### src/rtl/cpu_branch_predictor_pkg.sv
// Shared types and encodings for the branch history table: 2-bit counter values
// and the predictor's sweep/run state.
package cpu_branch_predictor_pkg;

  typedef logic [1:0] bht_ctr_t;

  localparam bht_ctr_t BHT_STRONG_NT = 2'b00;
  localparam bht_ctr_t BHT_WEAK_NT   = 2'b01;
  localparam bht_ctr_t BHT_WEAK_T    = 2'b10;
  localparam bht_ctr_t BHT_STRONG_T  = 2'b11;
  localparam bht_ctr_t BHT_INIT      = BHT_WEAK_NT;

  typedef enum logic {
    ST_INIT = 1'b0,
    ST_RUN  = 1'b1
  } bp_state_e;

endpackage

### src/rtl/cpu_branch_counter_update.sv
// Saturating 2-bit counter step: move toward strong-taken on a taken outcome,
// toward strong-not-taken otherwise.
module cpu_branch_counter_update
  import cpu_branch_predictor_pkg::*;
(
  input  bht_ctr_t ctr_i,
  input  logic     taken_i,
  output bht_ctr_t ctr_o
);

  // NOTE: assigning a default first in always_comb keeps every path driven, so no latch is inferred.
  always_comb begin
    ctr_o = ctr_i;
    if (taken_i) begin
      if (ctr_i != BHT_STRONG_T) ctr_o = ctr_i + 2'd1;
    end else begin
      if (ctr_i != BHT_STRONG_NT) ctr_o = ctr_i - 2'd1;
    end
  end

endmodule

### src/rtl/cpu_branch_predictor.sv
// Direct-mapped BHT of 2-bit saturating counters with a post-reset init sweep,
// registered misprediction pulse and wrapping branch/misprediction statistics.
module cpu_branch_predictor
  import cpu_branch_predictor_pkg::*;
#(
  parameter int INDEX_BITS = 6
) (
  input  logic        clk,
  input  logic        rst,
  output logic        ready,
  input  logic [31:0] pred_pc,
  output logic        pred_taken,
  input  logic        res_valid,
  input  logic [31:0] res_pc,
  input  logic        res_predicted_taken,
  input  logic        res_condition,
  output logic        mispredict,
  output logic        mispredict_taken,
  output logic [31:0] branch_count,
  output logic [31:0] mispredict_count
);

  localparam int ENTRIES = 1 << INDEX_BITS;

  bp_state_e             state_q, state_d;
  logic [INDEX_BITS-1:0] sweep_q, sweep_d;
  bht_ctr_t              bht_q [ENTRIES];

  logic        mispredict_q, mispredict_d;
  logic        mispredict_taken_q, mispredict_taken_d;
  logic [31:0] branch_count_q, branch_count_d;
  logic [31:0] mispredict_count_q, mispredict_count_d;

  logic [INDEX_BITS-1:0] pred_idx, res_idx;
  logic                  run_update;
  bht_ctr_t              ctr_next;
  logic                  unused_pc_bits;

  assign pred_idx       = pred_pc[INDEX_BITS+1:2];
  assign res_idx        = res_pc[INDEX_BITS+1:2];
  assign unused_pc_bits = ^{pred_pc[31:INDEX_BITS+2], pred_pc[1:0],
                            res_pc[31:INDEX_BITS+2], res_pc[1:0]};

  assign run_update = (state_q == ST_RUN) && res_valid;

  cpu_branch_counter_update u_update (
    .ctr_i   (bht_q[res_idx]),
    .taken_i (res_condition),
    .ctr_o   (ctr_next)
  );

  // Sweep one entry per cycle; the pointer wraps back to 0 as RUN is entered.
  always_comb begin
    state_d = state_q;
    sweep_d = sweep_q;
    case (state_q)
      ST_INIT: begin
        sweep_d = sweep_q + 1'b1;
        if (&sweep_q) state_d = ST_RUN;
      end
      default: state_d = ST_RUN;
    endcase
  end

  // NOTE: sequential state uses non-blocking assignments so every register samples pre-edge values.
  always_ff @(posedge clk) begin
    if (rst) begin
      state_q <= ST_INIT;
      sweep_q <= '0;
    end else begin
      state_q <= state_d;
      sweep_q <= sweep_d;
    end
  end

  // NOTE: the table has no reset branch; the INIT sweep initialises it, keeping it a plain register array.
  always_ff @(posedge clk) begin
    if (!rst) begin
      if (state_q == ST_INIT) bht_q[sweep_q] <= BHT_INIT;
      else if (run_update)    bht_q[res_idx] <= ctr_next;
    end
  end

  always_comb begin
    mispredict_d       = 1'b0;
    mispredict_taken_d = mispredict_taken_q;
    branch_count_d     = branch_count_q;
    mispredict_count_d = mispredict_count_q;
    if (run_update) begin
      branch_count_d = branch_count_q + 32'd1;
      if (res_predicted_taken != res_condition) begin
        mispredict_d       = 1'b1;
        mispredict_taken_d = res_condition;
        mispredict_count_d = mispredict_count_q + 32'd1;
      end
    end
  end

  always_ff @(posedge clk) begin
    if (rst) begin
      mispredict_q       <= 1'b0;
      mispredict_taken_q <= 1'b0;
      branch_count_q     <= '0;
      mispredict_count_q <= '0;
    end else begin
      mispredict_q       <= mispredict_d;
      mispredict_taken_q <= mispredict_taken_d;
      branch_count_q     <= branch_count_d;
      mispredict_count_q <= mispredict_count_d;
    end
  end

  assign ready            = (state_q == ST_RUN);
  assign pred_taken       = ready & bht_q[pred_idx][1];
  assign mispredict       = mispredict_q;
  assign mispredict_taken = mispredict_taken_q;
  assign branch_count     = branch_count_q;
  assign mispredict_count = mispredict_count_q;

endmodule

### config.mk
export PLATFORM = asap7
export DESIGN_NAME = cpu_branch_predictor
export DESIGN_NICKNAME = d
export VERILOG_FILES = /design/src/rtl/cpu_branch_predictor_pkg.sv /design/src/rtl/cpu_branch_counter_update.sv /design/src/rtl/cpu_branch_predictor.sv
export SDC_FILE = /design/constraint.sdc
export NUM_CORES = 1
export LEC_CHECK = 0
export ABC_AREA = 1
export BUFFER_PORTS_ARGS = -buffer_cell BUFx2_ASAP7_75t_R
export CAP_MARGIN = 15
export CORE_AREA = 1 1 23.3 16.9
export CORNER = WC
export CTS_BUF_LIST = BUFx2_ASAP7_75t_R
export CTS_CLUSTER_DIAMETER = 30
export DETAILED_ROUTE_END_ITERATION = 7
export DIE_AREA = 0 0 24.3 17.9
export PLACE_DENSITY = 0.76
export SLEW_MARGIN = 20
export SYNTH_ARGS = -nofsm -noshare
export SYNTH_HDL_FRONTEND = slang
export SYNTH_SLANG_ARGS = --single-unit
### constraint.sdc
# times in ps, capacitances in fF
create_clock -name clk -period 620 [get_ports clk]
set_input_delay 155 -clock clk [delete_from_list [all_inputs] [get_ports clk]]
set_output_delay 155 -clock clk [all_outputs]
set_load 2 [all_outputs]
### asap7_excerpts/config.mk
# From asap7/config.mk (excerpt)
# A value set with ?= is a default, which the design's own settings replace.
export DONT_USE_CELLS          = *x1p*_ASAP7* *xp*_ASAP7*
export DONT_USE_CELLS          += SDF* ICG*
export IO_PLACER_H             ?= M4
export IO_PLACER_V             ?= M5
export MIN_ROUTING_LAYER       ?= M2
export MIN_CLK_ROUTING_LAYER   ?= M4
export MAX_ROUTING_LAYER       ?= M7
### asap7_excerpts/tech.lef
# From asap7/lef/asap7_tech_1x_201209.lef (excerpt)
LAYER M2
  TYPE ROUTING ;
  DIRECTION HORIZONTAL ;
  WIDTH 0.018 ;
  PITCH 0.045 0.036 ;
END M2
LAYER M3
  TYPE ROUTING ;
  DIRECTION VERTICAL ;
  PITCH 0.036 ;
  WIDTH 0.018 ;
END M3
LAYER M4
  TYPE ROUTING ;
  DIRECTION HORIZONTAL ;
  PITCH 0.048 ;
  WIDTH 0.024 ;
END M4
LAYER M5
  TYPE ROUTING ;
  DIRECTION VERTICAL ;
  PITCH 0.048 ;
  WIDTH 0.024 ;
END M5
LAYER M6
  TYPE ROUTING ;
  DIRECTION HORIZONTAL ;
  PITCH 0.064 ;
  WIDTH 0.032 ;
END M6
LAYER M7
  TYPE ROUTING ;
  DIRECTION VERTICAL ;
  PITCH 0.064 ;
  WIDTH 0.032 ;
  TYPE ROUTING ;
  DIRECTION VERTICAL ;
END M7
# From asap7/lef/asap7sc7p5t_28_R_1x_220121a.lef (excerpt)
SITE asap7sc7p5t
  CLASS CORE ;
  SIZE 0.054 BY 0.270 ;
END asap7sc7p5t
### asap7_excerpts/setRC.tcl
# From asap7/setRC.tcl (excerpt)
# kohm/um and fF/um, for estimates until the routed wires are extracted.
set_layer_rc -layer M2 -resistance 4.62311E-02 -capacitance 1.84542E-01
set_layer_rc -layer M3 -resistance 3.63251E-02 -capacitance 1.53955E-01
set_layer_rc -layer M4 -resistance 2.03083E-02 -capacitance 1.89434E-01
set_layer_rc -layer M5 -resistance 1.93005E-02 -capacitance 1.71593E-01
set_layer_rc -layer M6 -resistance 1.18619E-02 -capacitance 1.76146E-01
set_layer_rc -layer M7 -resistance 1.25311E-02 -capacitance 1.47030E-01
set_wire_rc -signal -resistance 3.23151E-02 -capacitance 1.73323E-01
set_wire_rc -clock -resistance 5.13971E-02 -capacitance 1.44549E-01
### asap7_excerpts/cells.lib
/* Excerpt of the cell library that the flow read, with its values unchanged. Cells: for some kinds
   of gate, the type with the most instances after synthesis (run 1). Some cells of the worst setup
   path after layout (run 1) are included. Delay tables are given for some arcs of that path, cut to
   the rows and columns near its slews and loads. Where several tables fit an arc's edges, the
   slowest sets its delay; tables that set no delay on this path are left out. Further tables are
   examples, with their first few index points only. Units and nominal conditions, the same in each
   file, are given once. Other cells, attributes and tables are omitted. */
/* asap7/lib/NLDM/asap7sc7p5t_AO_RVT_SS_nldm_211120.lib.gz */
library (asap7sc7p5t_AO_RVT_SS_nldm_211120) {
  delay_model : table_lookup;
  capacitive_load_unit (1,ff);
  leakage_power_unit : "1pW";
  time_unit : "1ps";
  voltage_unit : "1V";
  nom_temperature : 100;
  nom_voltage : 0.63;
  operating_conditions (PVT_0P63V_100C) {
    process : 1;
    temperature : 100;
    voltage : 0.63;
  }
  lu_table_template (delay_template_7x7_x1) {
    variable_1 : input_net_transition;
    variable_2 : total_output_net_capacitance;
  }
  power_lut_template (power_template_7x7_x1) {
    variable_1 : input_transition_time;
    variable_2 : total_output_net_capacitance;
  }
  cell (AO21x1_ASAP7_75t_R) {
    area : 0.08748;
    pin (Y) {
      direction : output;
      function : "(A1 * A2) + (B)";
      max_capacitance : 46.08;
      timing () {
        related_pin : "B";
        timing_sense : positive_unate;
        timing_type : combinational;
        when : "(!A1 * A2)";
        cell_fall (delay_template_7x7_x1) {
          index_1 ("5, 10, 20, 40");
          index_2 ("0.72, 1.44, 2.88");
          values ( \
            "31.2939, 35.9284, 43.8623", \
            "32.5565, 37.1781, 45.1118", \
            "34.9007, 39.5338, 47.4676", \
            "39.6074, 44.2429, 52.202" \
          );
        }
      }
    }
    pin (A1) {
      direction : input;
      capacitance : 0.514506;
      rise_capacitance : 0.514506;
      fall_capacitance : 0.50706;
    }
    pin (A2) {
      direction : input;
      capacitance : 0.528252;
      rise_capacitance : 0.528014;
      fall_capacitance : 0.528252;
    }
    pin (B) {
      direction : input;
      capacitance : 0.529141;
      rise_capacitance : 0.525341;
      fall_capacitance : 0.529141;
    }
  }
  cell (AOI21x1_ASAP7_75t_R) {
    area : 0.11664;
    leakage_power () {
      value : 1808.77;
    }
    pin (Y) {
      direction : output;
      function : "(!A1 * !B) + (!A2 * !B)";
      max_capacitance : 23.04;
      internal_power () {
        related_pin : "B";
        when : "(!A1 * !A2)";
        rise_power (power_template_7x7_x1) {
          index_1 ("5, 10");
          index_2 ("0.36, 0.72, 1.44");
          values ( \
            "0.200652, 0.203109, 0.205499", \
            "0.197194, 0.198497, 0.201879" \
          );
        }
      }
    }
    pin (A1) {
      direction : input;
      capacitance : 1.02945;
      rise_capacitance : 1.02081;
      fall_capacitance : 1.02945;
    }
    pin (A2) {
      direction : input;
      capacitance : 0.885352;
      rise_capacitance : 0.885352;
      fall_capacitance : 0.883103;
    }
    pin (B) {
      direction : input;
      capacitance : 1.06635;
      rise_capacitance : 1.06635;
      fall_capacitance : 1.06424;
    }
  }
}
/* asap7/lib/NLDM/asap7sc7p5t_INVBUF_RVT_SS_nldm_220122.lib.gz */
library (asap7sc7p5t_INVBUF_RVT_SS_nldm_211120) {
  cell (INVx1_ASAP7_75t_R) {
    area : 0.04374;
    leakage_power () {
      value : 707.158;
    }
    pin (Y) {
      direction : output;
      function : "!A";
      max_capacitance : 46.08;
    }
    pin (A) {
      direction : input;
      capacitance : 0.578766;
      rise_capacitance : 0.578766;
      fall_capacitance : 0.578112;
    }
  }
}
/* asap7/lib/NLDM/asap7sc7p5t_OA_RVT_SS_nldm_211120.lib.gz */
library (asap7sc7p5t_OA_RVT_SS_nldm_211120) {
  lu_table_template (delay_template_7x7_x1) {
    variable_1 : input_net_transition;
    variable_2 : total_output_net_capacitance;
  }
  cell (OAI21x1_ASAP7_75t_R) {
    area : 0.11664;
    pin (Y) {
      direction : output;
      function : "(!A1 * !A2) + (!B)";
      max_capacitance : 46.08;
      timing () {
        related_pin : "A2";
        timing_sense : negative_unate;
        timing_type : combinational;
        cell_fall (delay_template_7x7_x1) {
          index_1 ("10, 20, 40, 80");
          index_2 ("0.72, 1.44");
          values ( \
            "12.3579, 15.5577", \
            "14.9205, 18.25", \
            "18.8855, 22.7291", \
            "24.6344, 29.6402" \
          );
        }
      }
    }
    pin (A1) {
      direction : input;
      capacitance : 1.02824;
      rise_capacitance : 1.02824;
      fall_capacitance : 1.01848;
    }
    pin (A2) {
      direction : input;
      capacitance : 0.874367;
      rise_capacitance : 0.874367;
      fall_capacitance : 0.872499;
    }
    pin (B) {
      direction : input;
      capacitance : 1.16756;
      rise_capacitance : 1.16664;
      fall_capacitance : 1.16756;
    }
  }
}
/* asap7/lib/NLDM/asap7sc7p5t_SEQ_RVT_SS_nldm_220123.lib */
library (asap7sc7p5t_SEQ_RVT_SS_nldm_220123) {
  power_lut_template (passive_power_template_7x1) {
    variable_1 : input_transition_time;
  }
  cell (DFFHQNx1_ASAP7_75t_R) {
    area : 0.2916;
    leakage_power () {
      value : 3148.24;
    }
    pin (QN) {
      direction : output;
      function : "IQN";
      max_capacitance : 46.08;
    }
    pin (CLK) {
      direction : input;
      capacitance : 0.446638;
      rise_capacitance : 0.446567;
      fall_capacitance : 0.446638;
      internal_power () {
        when : "(!D * !QN)";
        fall_power (passive_power_template_7x1) {
          index_1 ("5, 10, 20");
          values ( \
            "0.451302, 0.449199, 0.445102" \
          );
        }
      }
    }
    pin (D) {
      direction : input;
      capacitance : 0.524726;
      rise_capacitance : 0.524726;
      fall_capacitance : 0.518657;
    }
    ff (IQN,IQNN) {
      clocked_on : "CLK";
      next_state : "!D";
    }
  }
}
/* asap7/lib/NLDM/asap7sc7p5t_SIMPLE_RVT_SS_nldm_211120.lib.gz */
library (asap7sc7p5t_SIMPLE_RVT_SS_nldm_211120) {
  lu_table_template (delay_template_7x7_x1) {
    variable_1 : input_net_transition;
    variable_2 : total_output_net_capacitance;
  }
  cell (NAND2x1_ASAP7_75t_R) {
    area : 0.08748;
    leakage_power () {
      value : 1019.9;
    }
    pin (Y) {
      direction : output;
      function : "(!A) + (!B)";
      max_capacitance : 46.08;
      timing () {
        related_pin : "B";
        timing_sense : negative_unate;
        timing_type : combinational;
        cell_rise (delay_template_7x7_x1) {
          index_1 ("5, 10, 20, 40");
          index_2 ("0.72, 1.44");
          values ( \
            "12.3744, 17.2705", \
            "13.9611, 18.9133", \
            "17.548, 22.3197", \
            "23.1055, 29.3877" \
          );
        }
      }
    }
    pin (A) {
      direction : input;
      capacitance : 0.924899;
      rise_capacitance : 0.924899;
      fall_capacitance : 0.89242;
    }
    pin (B) {
      direction : input;
      capacitance : 0.924444;
      rise_capacitance : 0.924352;
      fall_capacitance : 0.924444;
    }
  }
  cell (NOR2x1_ASAP7_75t_R) {
    area : 0.08748;
    leakage_power () {
      value : 1352.53;
    }
    pin (Y) {
      direction : output;
      function : "(!A * !B)";
      max_capacitance : 46.08;
    }
    pin (A) {
      direction : input;
      capacitance : 0.940205;
      rise_capacitance : 0.913092;
      fall_capacitance : 0.940205;
    }
    pin (B) {
      direction : input;
      capacitance : 0.955654;
      rise_capacitance : 0.955654;
      fall_capacitance : 0.953931;
    }
  }
  cell (OR3x1_ASAP7_75t_R) {
    area : 0.08748;
    pin (Y) {
      direction : output;
      function : "(A) + (B) + (C)";
      max_capacitance : 46.08;
      timing () {
        related_pin : "A";
        timing_sense : positive_unate;
        timing_type : combinational;
        cell_fall (delay_template_7x7_x1) {
          index_1 ("10, 20, 40, 80");
          index_2 ("1.44, 2.88");
          values ( \
            "46.5391, 55.5728", \
            "48.7517, 57.772", \
            "54.2611, 63.2867", \
            "64.1409, 73.3708" \
          );
        }
      }
    }
    pin (A) {
      direction : input;
      capacitance : 0.549179;
      rise_capacitance : 0.549179;
      fall_capacitance : 0.548439;
    }
    pin (B) {
      direction : input;
      capacitance : 0.510903;
      rise_capacitance : 0.504309;
      fall_capacitance : 0.510903;
    }
    pin (C) {
      direction : input;
      capacitance : 0.511424;
      rise_capacitance : 0.50249;
      fall_capacitance : 0.511424;
    }
  }
}
# After elaboration in Yosys (flattened, before gate mapping)
# Memories as Yosys holds them, arrays and structs flattened.
# Cells that the tools add are included.
# op_classes
addsub	5
n_eq_ne	2
n_mux	16
n_bitwise	2
reduce_logical	6
# ops
operator	n
32-bit by 1-bit adder with 32-bit output (second input constant)	2
1-bit 2-to-1 mux	11
2-bit 2-to-1 mux	4
6-bit by 1-bit adder with 6-bit output (second input constant)	1
6-bit 2-to-1 mux	1
6-bit AND reduction	1
2-bit OR reduction	2
2-bit by 1-bit adder with 2-bit output (second input constant)	1
2-bit != test (second input constant)	1
2-bit AND reduction	1
2-bit nonzero test	1
2-bit by 1-bit subtractor with 2-bit output (second input constant)	1
1-bit AND	1
1-bit logical AND	1
1-bit != test	1
1-bit inverter	1
# word_totals
reg_bits	73
ram_bits	128
input_bits	69
n_memories	1
# memory_table
name	words	word_bits	rd	rd_clocked_by_memory_dff	wr	line_no	text
bht_q	64	2	2	0	1	cpu_branch_predictor.sv:27	bht_ctr_t bht_q [ENTRIES];

# Logic depth before layout (Yosys ltp)
# Gate-level depths: netlist (run 1).
# logic_depth
word_depth	7
mapped_depth	15

# Modules after synthesis
# From an unflattened synthesis (run 1), not the netlist that was laid out.
# unflattened
hier_cells	1751
area_unflattened_um2	205.870
# by_module_without_submodules
module	n_inst	cells_per_inst	area_per_inst_um2	seq_area_each_um2
cpu_branch_predictor	1	1746	205.301	58.612
cpu_branch_counter_update	1	5	0.569	0.000

# Worst setup path after synthesis (run 1)
# OpenSTA, ideal clock, no wires.
# synth_path
path_type	input -> output
startpoint	in pred_pc[3]
endpoint	out pred_taken
arrival_ps	449.6
required_ps	465.0
slack_ps	15.4
stages	10
cell_sequence	INVx1 BUFx2 AO21x1 AO21x1 NAND2x1 NOR2x1 OR3x1 AOI21x1 OAI21x1 AOI21x1
# synth_via
elab_chain_len	2
# synth_lines
item	line_no	text
start, declared	cpu_branch_predictor.sv:11	input logic [31:0] pred_pc,
memory read 64 x 2 bit	-	
1-bit AND	cpu_branch_predictor.sv:114	assign pred_taken = ready & bht_q[pred_idx][1];
end, declared	cpu_branch_predictor.sv:12	output logic pred_taken,
# Every way passes these cells.

# Cells and area after synthesis (run 1), for the excerpt's cell types
# synth_cells_by_type
cell_type	n	total_area_um2
AOI21x1	257	29.976
INVx1	254	11.110
DFFHQNx1	201	58.612
NAND2x1	149	13.035
NOR2x1	137	11.985
OAI21x1	82	9.564
AO21x1	74	6.474
OR3x1	17	1.487
types not in the excerpt (28)	467	47.312
total	1638	189.555

# Slew, load and delay along the final worst setup path (run 1)
# Loads are pin plus wire capacitance. Wire resistance can move a delay away from a plain table lookup.
# layout_path_start
path_type	register -> output
launch_clk_at_ps	144.8
# layout_path_arcs
cell_type	arc	edge_in_out	wire_delay_in_ps	in_slew_ps	load_cap_fF	cell_delay_ps
DFFHQNx1	CLK to QN	rise to fall	0.0	40.5	3.05	103.6
AO21x1	A2 to Y	fall to fall	0.5	57.2	0.70	41.7
AO21x1	B to Y	fall to fall	0.1	15.9	0.99	35.7
NAND2x1	B to Y	fall to rise	0.1	18.1	1.10	19.3
NOR2x1	B to Y	rise to fall	0.1	26.7	0.67	16.9
OR3x1	A to Y	fall to fall	0.1	26.8	1.55	51.2
AOI21x1	A1 to Y	fall to rise	0.2	27.5	1.22	22.9
OAI21x1	A2 to Y	rise to fall	0.1	32.7	1.31	20.4
AOI21x1	A1 to Y	fall to rise	0.1	22.7	1.20	21.7
BUFx3	A to Y	rise to rise	0.2	35.2	2.13	34.0
# layout_path_end
arrival_ps	514.0
required_ps	465.0
slack_ps	-49.0

==> reports/summary.txt, run 1 <==
CTS buffer count: 36
Max-Cap Viols: 0
antenna violation net count after detailed routing: 0
Fin. Hold Viols: 0
CTS Buffer Depth: 3
Hold Path Class: input port to register
first-pass GRT wire length: 6540 µm
Least-Margin Pin Slew: 229 ps
wirelength, routed: 4220 µm
commonest non-fill, non-tap cell in the layout: AOI21x1
post-synthesis sequential area ratio: 30.9%
Post-DP HPWL: 3220 µm
ys async rst share: 0%
Synth Warn #: 1
global-route usage over all layers: 11.6%
wire length on M2: 1670 µm
leading register cell type out of synthesis: DFFHQNx1
Root Buffer: BUFx2
Clock Skews: 20.2 ps
Setup Viol. Count Final: 1
post-route insts no fill: 1,934
Placed Instances: 1,881
violated checks: negative setup slack
fin nets: 1,873
Syn-to-layout area delta: 8.29%
outcome: complete, but fails checks
Lkg Pwr: 2630 nW
fin crit period: 669 ps
WS Path Type: register to output port
DIE WIDTH: 24.3 µm
WHS Path Cells: 3
initial core utilization: 54.4%
commonest cells after routing, fill and taps aside: AOI21x1, INVx1, BUFx2
Iter 0 DRT Violations: 193
clock power share: 29.2%
vias in the first global route: 13,025
Pre-Repair DR Iteration Count: 4
Max Freq: 1490 MHz
R2R depth: 9
Skew-Pair Late Insertion Delay: 151 ps
Post-Syn Area: 190 µm²
Port Buffers: 84
synthesized flop and latch total: 201
vias: 14,401
post-synth net total: 1,707
Max transition margin: 28.4%
Worst VDD drop: 964 µV
Comb pwr share: 16.3%
routed wl M4: 543 µm
setup ws final: -49.0 ps
synth unique cells: 36
internal power: 0.000410 W
post-route clock period utilization: 108%
unrepaired setup endpoints after global routing: true
Fin Hold WS: 56.1 ps
Clock transition at path regs: 40 ps
Startpoint Class: register
Sw Ratio: 28.7%
fraction of layout cells with a size suffix above 1: 27.4%
diodes inserted: 0
CP Data Required Time: 465 ps
Cell Pwr Density: 2820 nW/µm²
worst-path maximum fanout: 3
CTS tree: built
WL M3: 1920 µm
Die Y: 17.9 µm
total gr overflow: 0
total negative setup slack: -49.0 ps
P_sw: 0.000166 W
count of pins over their slew limit: 0
Die Area: 435 µm²
CP endpoint kind: output port
CTS sink cnt: 201
routability cong.: 0.594
DR vias/cell: 7.45
sequential fraction of design power: 54.5%
Cell Rows: 58
DRC: 0
H-tree Lvls: 2
routed length per instance: 2.18 µm
CTS Hold Bufs: 0
Avg Cell Area, Syn: 0.116 µm²
pin count of the biggest net entering global routing: 37
core box area: 348 µm²
Top Ports: 137
WP data arrival: 514 ps
Synth Instances: 1,638
==> sequential cells by signal, summed over array words and instances (netlist names) <==
name / flops
bht_q: 128
branch_count: 32
mispredict: 1
ready: 1
mispredict_taken: 1
sweep_q: 6
mispredict_count: 32
==> cell usage after synthesis, types with 2 or more instances <==
| master | number | area (µm²) |
|---|---|---|
| BUFx4f | 8 | 0.933 |
| AND2x2 | 105 | 9.19 |
| INVx2 | 3 | 0.175 |
| AOI21x1 | 257 | 30.0 |
| OA21x2 | 99 | 10.1 |
| OAI21x1 | 82 | 9.56 |
| NOR2x1 | 137 | 12.0 |
| OR2x2 | 13 | 1.14 |
| AND4x1 | 12 | 1.22 |
| OA211x2 | 4 | 0.467 |
| NAND3x1 | 6 | 0.962 |
| BUFx6f | 9 | 1.31 |
| INVx3 | 2 | 0.146 |
| NOR3x1 | 2 | 0.321 |
| XOR2x2 | 2 | 0.321 |
| DFFHQNx1 | 201 | 58.6 |
| AOI221x1 | 3 | 0.612 |
| BUFx5 | 2 | 0.233 |
| AND3x1 | 104 | 9.10 |
| INVx1 | 254 | 11.1 |
| AO21x1 | 74 | 6.47 |
| BUFx12f | 11 | 2.89 |
| NAND2x2 | 3 | 0.437 |
| AND5x1 | 11 | 1.28 |
| BUFx2 | 32 | 2.33 |
| OR4x1 | 3 | 0.306 |
| NAND2x1 | 149 | 13.0 |
| AOI211x1 | 7 | 1.22 |
| NOR2x2 | 3 | 0.437 |
| BUFx3 | 18 | 1.57 |
| OR3x1 | 17 | 1.49 |
==> metal layers <==
| metal | global-route usage, % | part of all wire [%] |
|---|---|---|
| M7 | 0 | 0 |
| M6 | 0 | 0 |
| M5 | 1.74 | 1.9 |
| M4 | 3.62 | 13 |
| M3 | 22.1 | 46 |
| M2 | 29.4 | 40 |
==> what timing repair did <==
| item | in CTS | in global routing |
|---|---|---|
| setup buffers | 1 | 0 |
| hold endpoints to repair | 0 | 0 |
| endpoints found under the setup margin | 1 | 1 |
| resized for setup | 1 | 0 |
| pin swaps | 6 | 0 |
| gates cloned | 0 | 0 |
==> critical path, cell delays in order, from the launching register on <==
cell,delay (ps)
DFFHQNx1,104
AO21x1,42
AO21x1,36
NAND2x1,19
NOR2x1,17
OR3x1,51
AOI21x1,23
OAI21x1,20
AOI21x1,22
BUFx3,34
==> logic make-up (layout without fill, tap and decap cells) <==
family,Yosys count,count (layout),share of synthesized area (%)
simple gates,566,566,26.9
flops,201,201,30.9
xor+xnor,3,3,0.254
buf+inv,342,522,11.1
compound gates,526,526,30.8
==> final cells by class <==
class                           count  area (µm²)
Fill cell                        1849         143
Multi-Input combinational cell   1095         110
Sequential cell                   201        58.6
Timing Repair Buffer              209        17.9
Inverter                          261        11.7
Clock buffer                       47        3.43
Tap cell                          116        3.38
Clock inverter                      5       0.350
==> stage by stage <==
step / power, W / util [%] / setup WS, ps / area, µm²
final: 0.000579 / 58.9 / -49.0 / 205
after global routing: 0.000597 / 58.9 / -81.3 / 205
after CTS: 0.000581 / 58.9 / -55.6 / 205
after detailed placement: 0.000421 / 57.8 / -45.3 / 201
after global placement: 0.000420 / 57.8 / -46.5 / 201
after floorplan: 0.000406 / - / 15.4 / 190
==> path summary, 6_finish.rpt <==
kind / startpoint / endpoint / slack, ps
setup / recovery: bht_q[11][1] / pred_taken / -49
hold reg to reg: branch_count[17] / branch_count[17] / 88
hold / removal: res_predicted_taken / mispredict / 56
setup reg to reg: ready / bht_q[14][0] / 67
==> power by group through the flow <==
stage               logic [W]  clock network, W  registers, W
global placement    0.0000923                 0      0.000327
finish              0.0000942          0.000169      0.000315
CTS                 0.0000937          0.000172      0.000315
floorplan           0.0000794                 0      0.000326
global route        0.0000980          0.000184      0.000315
detailed placement  0.0000935                 0      0.000328
(Power assumes the default switching activity.)
==> inputs of run 2 (changes only) <==
- REMOVE_ABC_BUFFERS: not set -> 1
==> reports/summary.txt, run 2 (same netlist as run 1, synthesis figures left out) <==
outcome: complete, but fails checks
violated checks: negative setup slack
vias: 14,587 (+1.3%)
WP data arrival: 509 ps (-5 ps)
antenna violation net count after detailed routing: 0 (unchanged)
internal power: 0.000421 W (+2.7%)
P_sw: 0.000174 W (+4.9%)
DRC: 0 (unchanged)
final-layout fill cell count: 1,861 (+0.65%)
post-route insts no fill: 1,959 (+1.3%)
Worst VDD drop: 1120 µV (+16%)
WHS Endpoint: mispredict
Syn-to-layout area delta: 9.27%
pin count of the biggest net entering global routing: 35 (-5.4%)
Hold Crit Start: res_predicted_taken
Sw Ratio: 29.2% (+0.44 points)
Setup Viol. Count Final: 1 (unchanged)
CP endpoint kind: output port
Port Buffers: 84 (unchanged)
clock power share: 31.1% (+1.9 points)
CTS tree: built
Max-Cap Viols: 0 (unchanged)
initial core utilization: 54.4% (unchanged)
global-route usage over all layers: 11.9% (+0.30 points)
count of pins over their slew limit: 0 (unchanged)
total gr overflow: 0 (unchanged)
unrepaired setup endpoints after global routing: true
fin nets: 1,887 (+0.75%)
Multi-input gate area: 110 µm² (unchanged)
Startpoint Class: input port
Fin. Hold Viols: 0 (unchanged)
wirelength, routed: 4290 µm (+1.6%)
Skew-Pair Late Insertion Delay: 148 ps (-3 ps)
Hold Path Class: input port to register
routability cong.: 0.615 (+3.6%)
CTS buffer count: 37 (+2.8%)
Cell Pwr Density: 2890 nW/µm² (+2.4%)
fin crit period: 664 ps (-4.83 ps)
Comb pwr share: 16.3% (about the same)
worst-path maximum fanout: 7 (+4)
WS Path Type: input port to output port
CTS Buffer Depth: 3 (unchanged)
FF/Latch Area: 58.6 µm² (unchanged)
diodes inserted: 0 (unchanged)
Clock Skews: 17.8 ps (-2.43 ps)
Max Freq: 1510 MHz (+0.73%)
Biggest register: bht_q
Least-Margin Pin Slew: 222 ps (-7.12 ps)
Max transition margin: 30.6% (+2.2 points)
CTS Hold Bufs: 0 (unchanged)
Root Buffer: BUFx2
vias in the first global route: 13,166 (+1.1%)
Lkg Pwr: 2660 nW (+1.2%)
commonest cells after routing, fill and taps aside: AOI21x1, INVx1, BUFx2
post-route clock period utilization: 107% (-0.78 points)
routed length per instance: 2.19 µm (+0.34%)
Placed Instances: 1,888 (+0.37%)
Cell Rows: 58 (unchanged)
Post-DP HPWL: 3240 µm (+0.78%)
Iter 0 DRT Violations: 212 (+9.8%)
R2R depth: 10 (+1)
CP Data Required Time: 465 ps (about the same)
slack of the worst reg-to-reg path: 76 ps (+9 ps)
DR vias/cell: 7.45 (about the same)
H-tree Lvls: 2 (unchanged)
WHS Path Cells: 3 (unchanged)
CTS sink cnt: 201 (unchanged)
reg2reg end: bht_q[13][0]
core box area: 348 µm² (unchanged)
setup ws final: -44.2 ps (+4.83 ps)
Clock transition at path regs: 39 ps (about the same)
Die Area: 435 µm² (unchanged)
number of flip-flops in the largest register: 128 (unchanged)
Pre-Repair DR Iteration Count: 4 (unchanged)
Top Ports: 137 (unchanged)
fraction of layout cells with a size suffix above 1: 28.5% (+1.1 points)
Die Y: 17.9 µm (unchanged)
first-pass GRT wire length: 6710 µm (+2.5%)
DIE WIDTH: 24.3 µm (unchanged)
FF-to-FF Start: ready
commonest non-fill, non-tap cell in the layout: AOI21x1
sequential fraction of design power: 52.6% (-1.9 points)
Fin Hold WS: 55.7 ps (-0.444 ps)
## run 2: cell types whose count changed in the layout (fill, tap and decap cells not counted)
cell,delta
BUFx6f,+2
BUFx3,+2
INVx1,-2
INVx3,+1
BUFx5,-3
BUFx2,+18
BUFx4f,+1
INVx4,-1
INVx2,+7
## run 2: area by class of cell
type	count	share of cell area, %
clock buffer	54	1.90
multi-input combinational	1095	53.1
clock inverter	10	0.303
timing repair buffer	222	9.16
tap	116	1.63
sequential	201	28.3
inverter	261	5.65
## run 2: how the worst max path moves through the flow
stage,from,endpoint,slack [ps],depth (start not counted)
after floorplan,rst,bht_q[34][0],-120,9
after global placement,pred_pc[2],pred_taken,-51,12
after detailed placement,pred_pc[2],pred_taken,-56,12
after CTS,bht_q[8][1],pred_taken,-43,9
after global routing,bht_q[8][1],pred_taken,-72,9
final,pred_pc[2],pred_taken,-44,12
## run 2: power groups by stage
stage	registers, W	clock network [W]	logic (W)
CTS	0.000315	0.000186	0.0000968
detailed placement	0.000328	0	0.0000948
global placement	0.000327	0	0.0000937
floorplan	0.000326	0	0.0000651
finish	0.000315	0.000186	0.0000973
global route	0.000315	0.000199	0.000101
## run 2: critical path: stages
cell	delay [ps]
BUFx2	28
INVx2	25
BUFx6f	35
BUFx2	31
AO21x1	31
AO21x1	33
AO21x1	35
AOI21x1	17
OA21x2	38
OAI21x1	17
AOI21x1	24
BUFx3	36
## run 2: metrics by stage
stage | total power [W] | worst slack (ps) | cell area (µm²) | util (%) | setup TNS (ps)
after floorplan | 0.000391 | -120 | 180 | - | -12877
after global placement | 0.000421 | -50.7 | 202 | 58.0 | -3425
after detailed placement | 0.000422 | -56.2 | 202 | 58.0 | -3950
after CTS | 0.000598 | -42.7 | 207 | 59.4 | -42.7
after global routing | 0.000615 | -71.7 | 207 | 59.4 | -71.7
final | 0.000598 | -44.2 | 207 | 59.4 | -44.2
## run 2: routing by layer
layer	global-route usage (%)	share of wire [%]	up-vias	wire, µm
M4	4.12	15	97	639
M7	0	0	-	0
M5	1.67	1.7	0	74
M2	30.1	39	7791	1670
M3	22.5	44	1008	1910
M6	0	0	0	0
M1	-	-	5691	-
## run 2: what timing repair did
action | in CTS | in global routing
setup buffers | 6 | 0
gates cloned | 1 | 0
resized for setup | 4 | 1
setup endpoints to repair | 1 | 1
pin swaps | 1 | 7
==> inputs of run 3 (changes only) <==
- ABC_AREA: 1 -> 0
- BUFFER_PORTS_ARGS: -buffer_cell BUFx2_ASAP7_75t_R -> not set
- CORE_AREA: 1 1 23.3 16.9 -> 1 1 21.6 15.7
- DIE_AREA: 0 0 24.3 17.9 -> 0 0 22.6 16.7
- DONT_BUFFER_PORTS: not set -> 1
- PLACE_DENSITY: 0.76 -> 0.75
- clock period: 620 -> 610 ps (I/O delays scaled with it)
==> reports/summary.txt, run 3 <==
Clock Skews: 17.2 ps (-0.653 ps)
synthesized flop and latch total: 201 (unchanged)
Lkg Pwr: 2270 nW (-14%)
total gr overflow: 0 (unchanged)
DR vias/cell: 7.85 (+5.4%)
Biggest register: bht_q
fin nets: 1,484 (-21%)
first-pass GRT wire length: 5460 µm (-19%)
Clock transition at path regs: 38 ps (about the same)
Slowest cell on crit path: DFFHQNx1
Skew-Pair Late Insertion Delay: 145 ps (-3 ps)
Synth Instances: 1,362 (-17%)
largest stage delay on the critical path: 93 ps (+55 ps)
leading register cell type out of synthesis: DFFHQNx1
final-layout fill cell count: 1,610 (-13%)
Worst VDD drop: 1170 µV (+4.7%)
ys async rst share: 0% (unchanged)
clock power share: 31.6% (+0.5 points)
post-synthesis sequential area ratio: 36.2% (+5.3 points)
worst path bufs/invs: 0 (-5)
commonest cells in the netlist: NAND2x1, DFFHQNx1, INVx1
Die Y: 16.7 µm (-6.7%)
core box area: 300 µm² (-14%)
antenna violation net count after detailed routing: 0 (unchanged)
number of flip-flops in the largest register: 128 (unchanged)
Startpoint Class: register
synth unique cells: 31 (-14%)
WS Path Type: register to output port
vias: 12,115 (-17%)
H-tree Lvls: 2 (unchanged)
Root Buffer: BUFx2
Comb pwr share: 11.7% (-4.6 points)
Sw Ratio: 25.6% (-3.6 points)
Cell Rows: 54 (-6.9%)
P_sw: 0.000145 W (-17%)
CTS resizes: 0 (-4)
violated checks: negative setup slack
commonest cells after routing, fill and taps aside: NAND2x1, DFFHQNx1, INVx1
routed length per instance: 2.31 µm (+5.3%)
DRC: 0 (unchanged)
global-route usage over all layers: 11.2% (-0.73 points)
Max-Cap Viols: 0 (unchanged)
most frequent cell after synthesis: NAND2x1
Cell Pwr Density: 3280 nW/µm² (+14%)
fin crit period: 681 ps
cells along the critical path: NAND2x1 -> OA211x2 -> OR3x1 -> OA211x2 -> OA21x2 -> OA21x2 -> OA21x2
Hold Path Class: input port to register
Top Ports: 137 (unchanged)
Pre-Repair DR Iteration Count: 4 (unchanged)
Fin. Hold Viols: 0 (unchanged)
DIE WIDTH: 22.6 µm (-7.0%)
largest area contributor in the netlist: DFFHQNx1
Area contributors post-synth: DFFHQNx1, NAND2x1, OA21x2, OR3x1, OA211x2
Max Freq: 1470 MHz
vias in the first global route: 10,639 (-19%)
post-synth top area share: 36.2% (+5.3 points)
routability cong.: 0.612 (-0.41%)
Avg Cell Area, Syn: 0.119 µm² (+2.6%)
count of pins over their slew limit: 0 (unchanged)
internal power: 0.000419 W (-0.39%)
Setup Viol. Count Final: 1 (unchanged)
fraction of layout cells with a size suffix above 1: 36.9% (+8.4 points)
family with the most delay on the worst path: compound AO/OA/AOI/OAI gates
pre-CTS WS: -56.2 ps (+0.00410 ps)
Syn-to-layout area delta: 6.69%
CP Data Required Time: 458 ps (-8 ps)
wirelength, routed: 3560 µm (-17%)
Synth Warn #: 1 (unchanged)
CTS buffer count: 37 (unchanged)
setup ws final: -70.7 ps (-26.5 ps)
unrepaired setup endpoints after global routing: true
Least-Margin Pin Slew: 186 ps (-35.6 ps)
sequential fraction of design power: 56.7% (+4.1 points)
CP endpoint kind: output port
Die Area: 377 µm² (-13%)
initial core utilization: 53.9% (-0.48 points)
Port Buffers: 0 (-100%)
Post-Syn Area: 162 µm² (-15%)
post-route clock period utilization: 112%
outcome: complete, but fails checks
most used cell, CP: OA21x2
diodes inserted: 0 (unchanged)
Post-DP HPWL: 2500 µm (-23%)
Iter 0 DRT Violations: 246 (+16%)
CTS sink cnt: 201 (unchanged)
CTS Buffer Depth: 3 (unchanged)
CTS tree: built
worst-path maximum fanout: 2 (-5)
WP data arrival: 528 ps (+19 ps)
final core utilization: 57.5% (-1.9 points)
commonest non-fill, non-tap cell in the layout: NAND2x1
pin count of the biggest net entering global routing: 102 (+190%)
Max transition margin: 41.8% (+11 points)
-- run 3: cell count changes in the layout (fill, tap and decap cells not counted), sizes merged, moves of 39 or more --
cell / change
AND3: -45
OA21: +39
NAND2: +110
OAI21: -59
INV: -122
BUF: -127
AND2: -78
AOI21: -252
OR3: +100
OA211: +76
NOR2: -124
OR2: +79
-- run 3: layout make-up --
class / count / area, µm² / share of cell area [%]
repair buffers: 95 / 9.48 / 5.49
multi-input cells: 936 / 90.7 / 52.6
inverters: 144 / 6.36 / 3.68
well taps: 108 / 3.15 / 1.82
flip-flops and latches: 201 / 58.6 / 34.0
clock buffers: 54 / 3.94 / 2.28
clock inverters: 5 / 0.292 / 0.169
-- run 3: metrics by stage --
step                      hold WS, ps  instances  instance area [µm²]  setup TNS [ps]  power, W
after floorplan                  94.2       1281                  156          -29911  0.000383
after CTS                        27.5       1538                  172           -76.1  0.000567
after global routing             17.6       1543                  173           -98.6  0.000584
after detailed placement         96.4       1476                  167           -7175  0.000398
final                            34.8       1543                  173           -70.7  0.000566
after global placement           96.6       1474                  167           -5871  0.000398
-- run 3: power groups by stage --
stage / combinational, W / sequential, W / clock [W]
floorplan: 0.0000499 / 0.000333 / 0
global placement: 0.0000642 / 0.000333 / 0
detailed placement: 0.0000645 / 0.000333 / 0
CTS: 0.0000650 / 0.000321 / 0.000181
global route: 0.0000691 / 0.000321 / 0.000194
finish: 0.0000665 / 0.000321 / 0.000179
-- run 3: final timing paths --
path | from | endpoint | slack [ps] | depth (start not counted)
setup / recovery | bht_q[31][1] | pred_taken | -71 | 7
hold / removal | res_valid | branch_count[0] | 35 | 2
setup reg to reg | branch_count[10] | branch_count[28] | 7 | 9
hold reg to reg | bht_q[20][0] | bht_q[20][0] | 96 | 2
-- run 3: logic make-up after synthesis --
logic type | share of synthesized area [%]
simple gates | 33.6
xor+xnor | 2.62
fa+ha+maj | 0.0811
buf+inv | 7.66
flops | 36.2
compound gates | 19.8
-- run 3: repair_timing --
action / 4_1_cts / 5_1_grt
hold endpoints to repair: 5 / 0
endpoints found under the setup margin: 2 / 2
hold buffers: 1 / 0
setup buffers: 2 / 3
pin swaps: 2 / 2
-- run 3: metal layers --
metal | global-route usage, % | routed length (µm) | up-vias
M7 | 0 | 0 | -
M6 | 0 | 0 | 0
M5 | 2.90 | 139 | 4
M4 | 2.83 | 419 | 150
M3 | 20.7 | 1580 | 788
M2 | 28.5 | 1420 | 6509
M1 | - | - | 4664
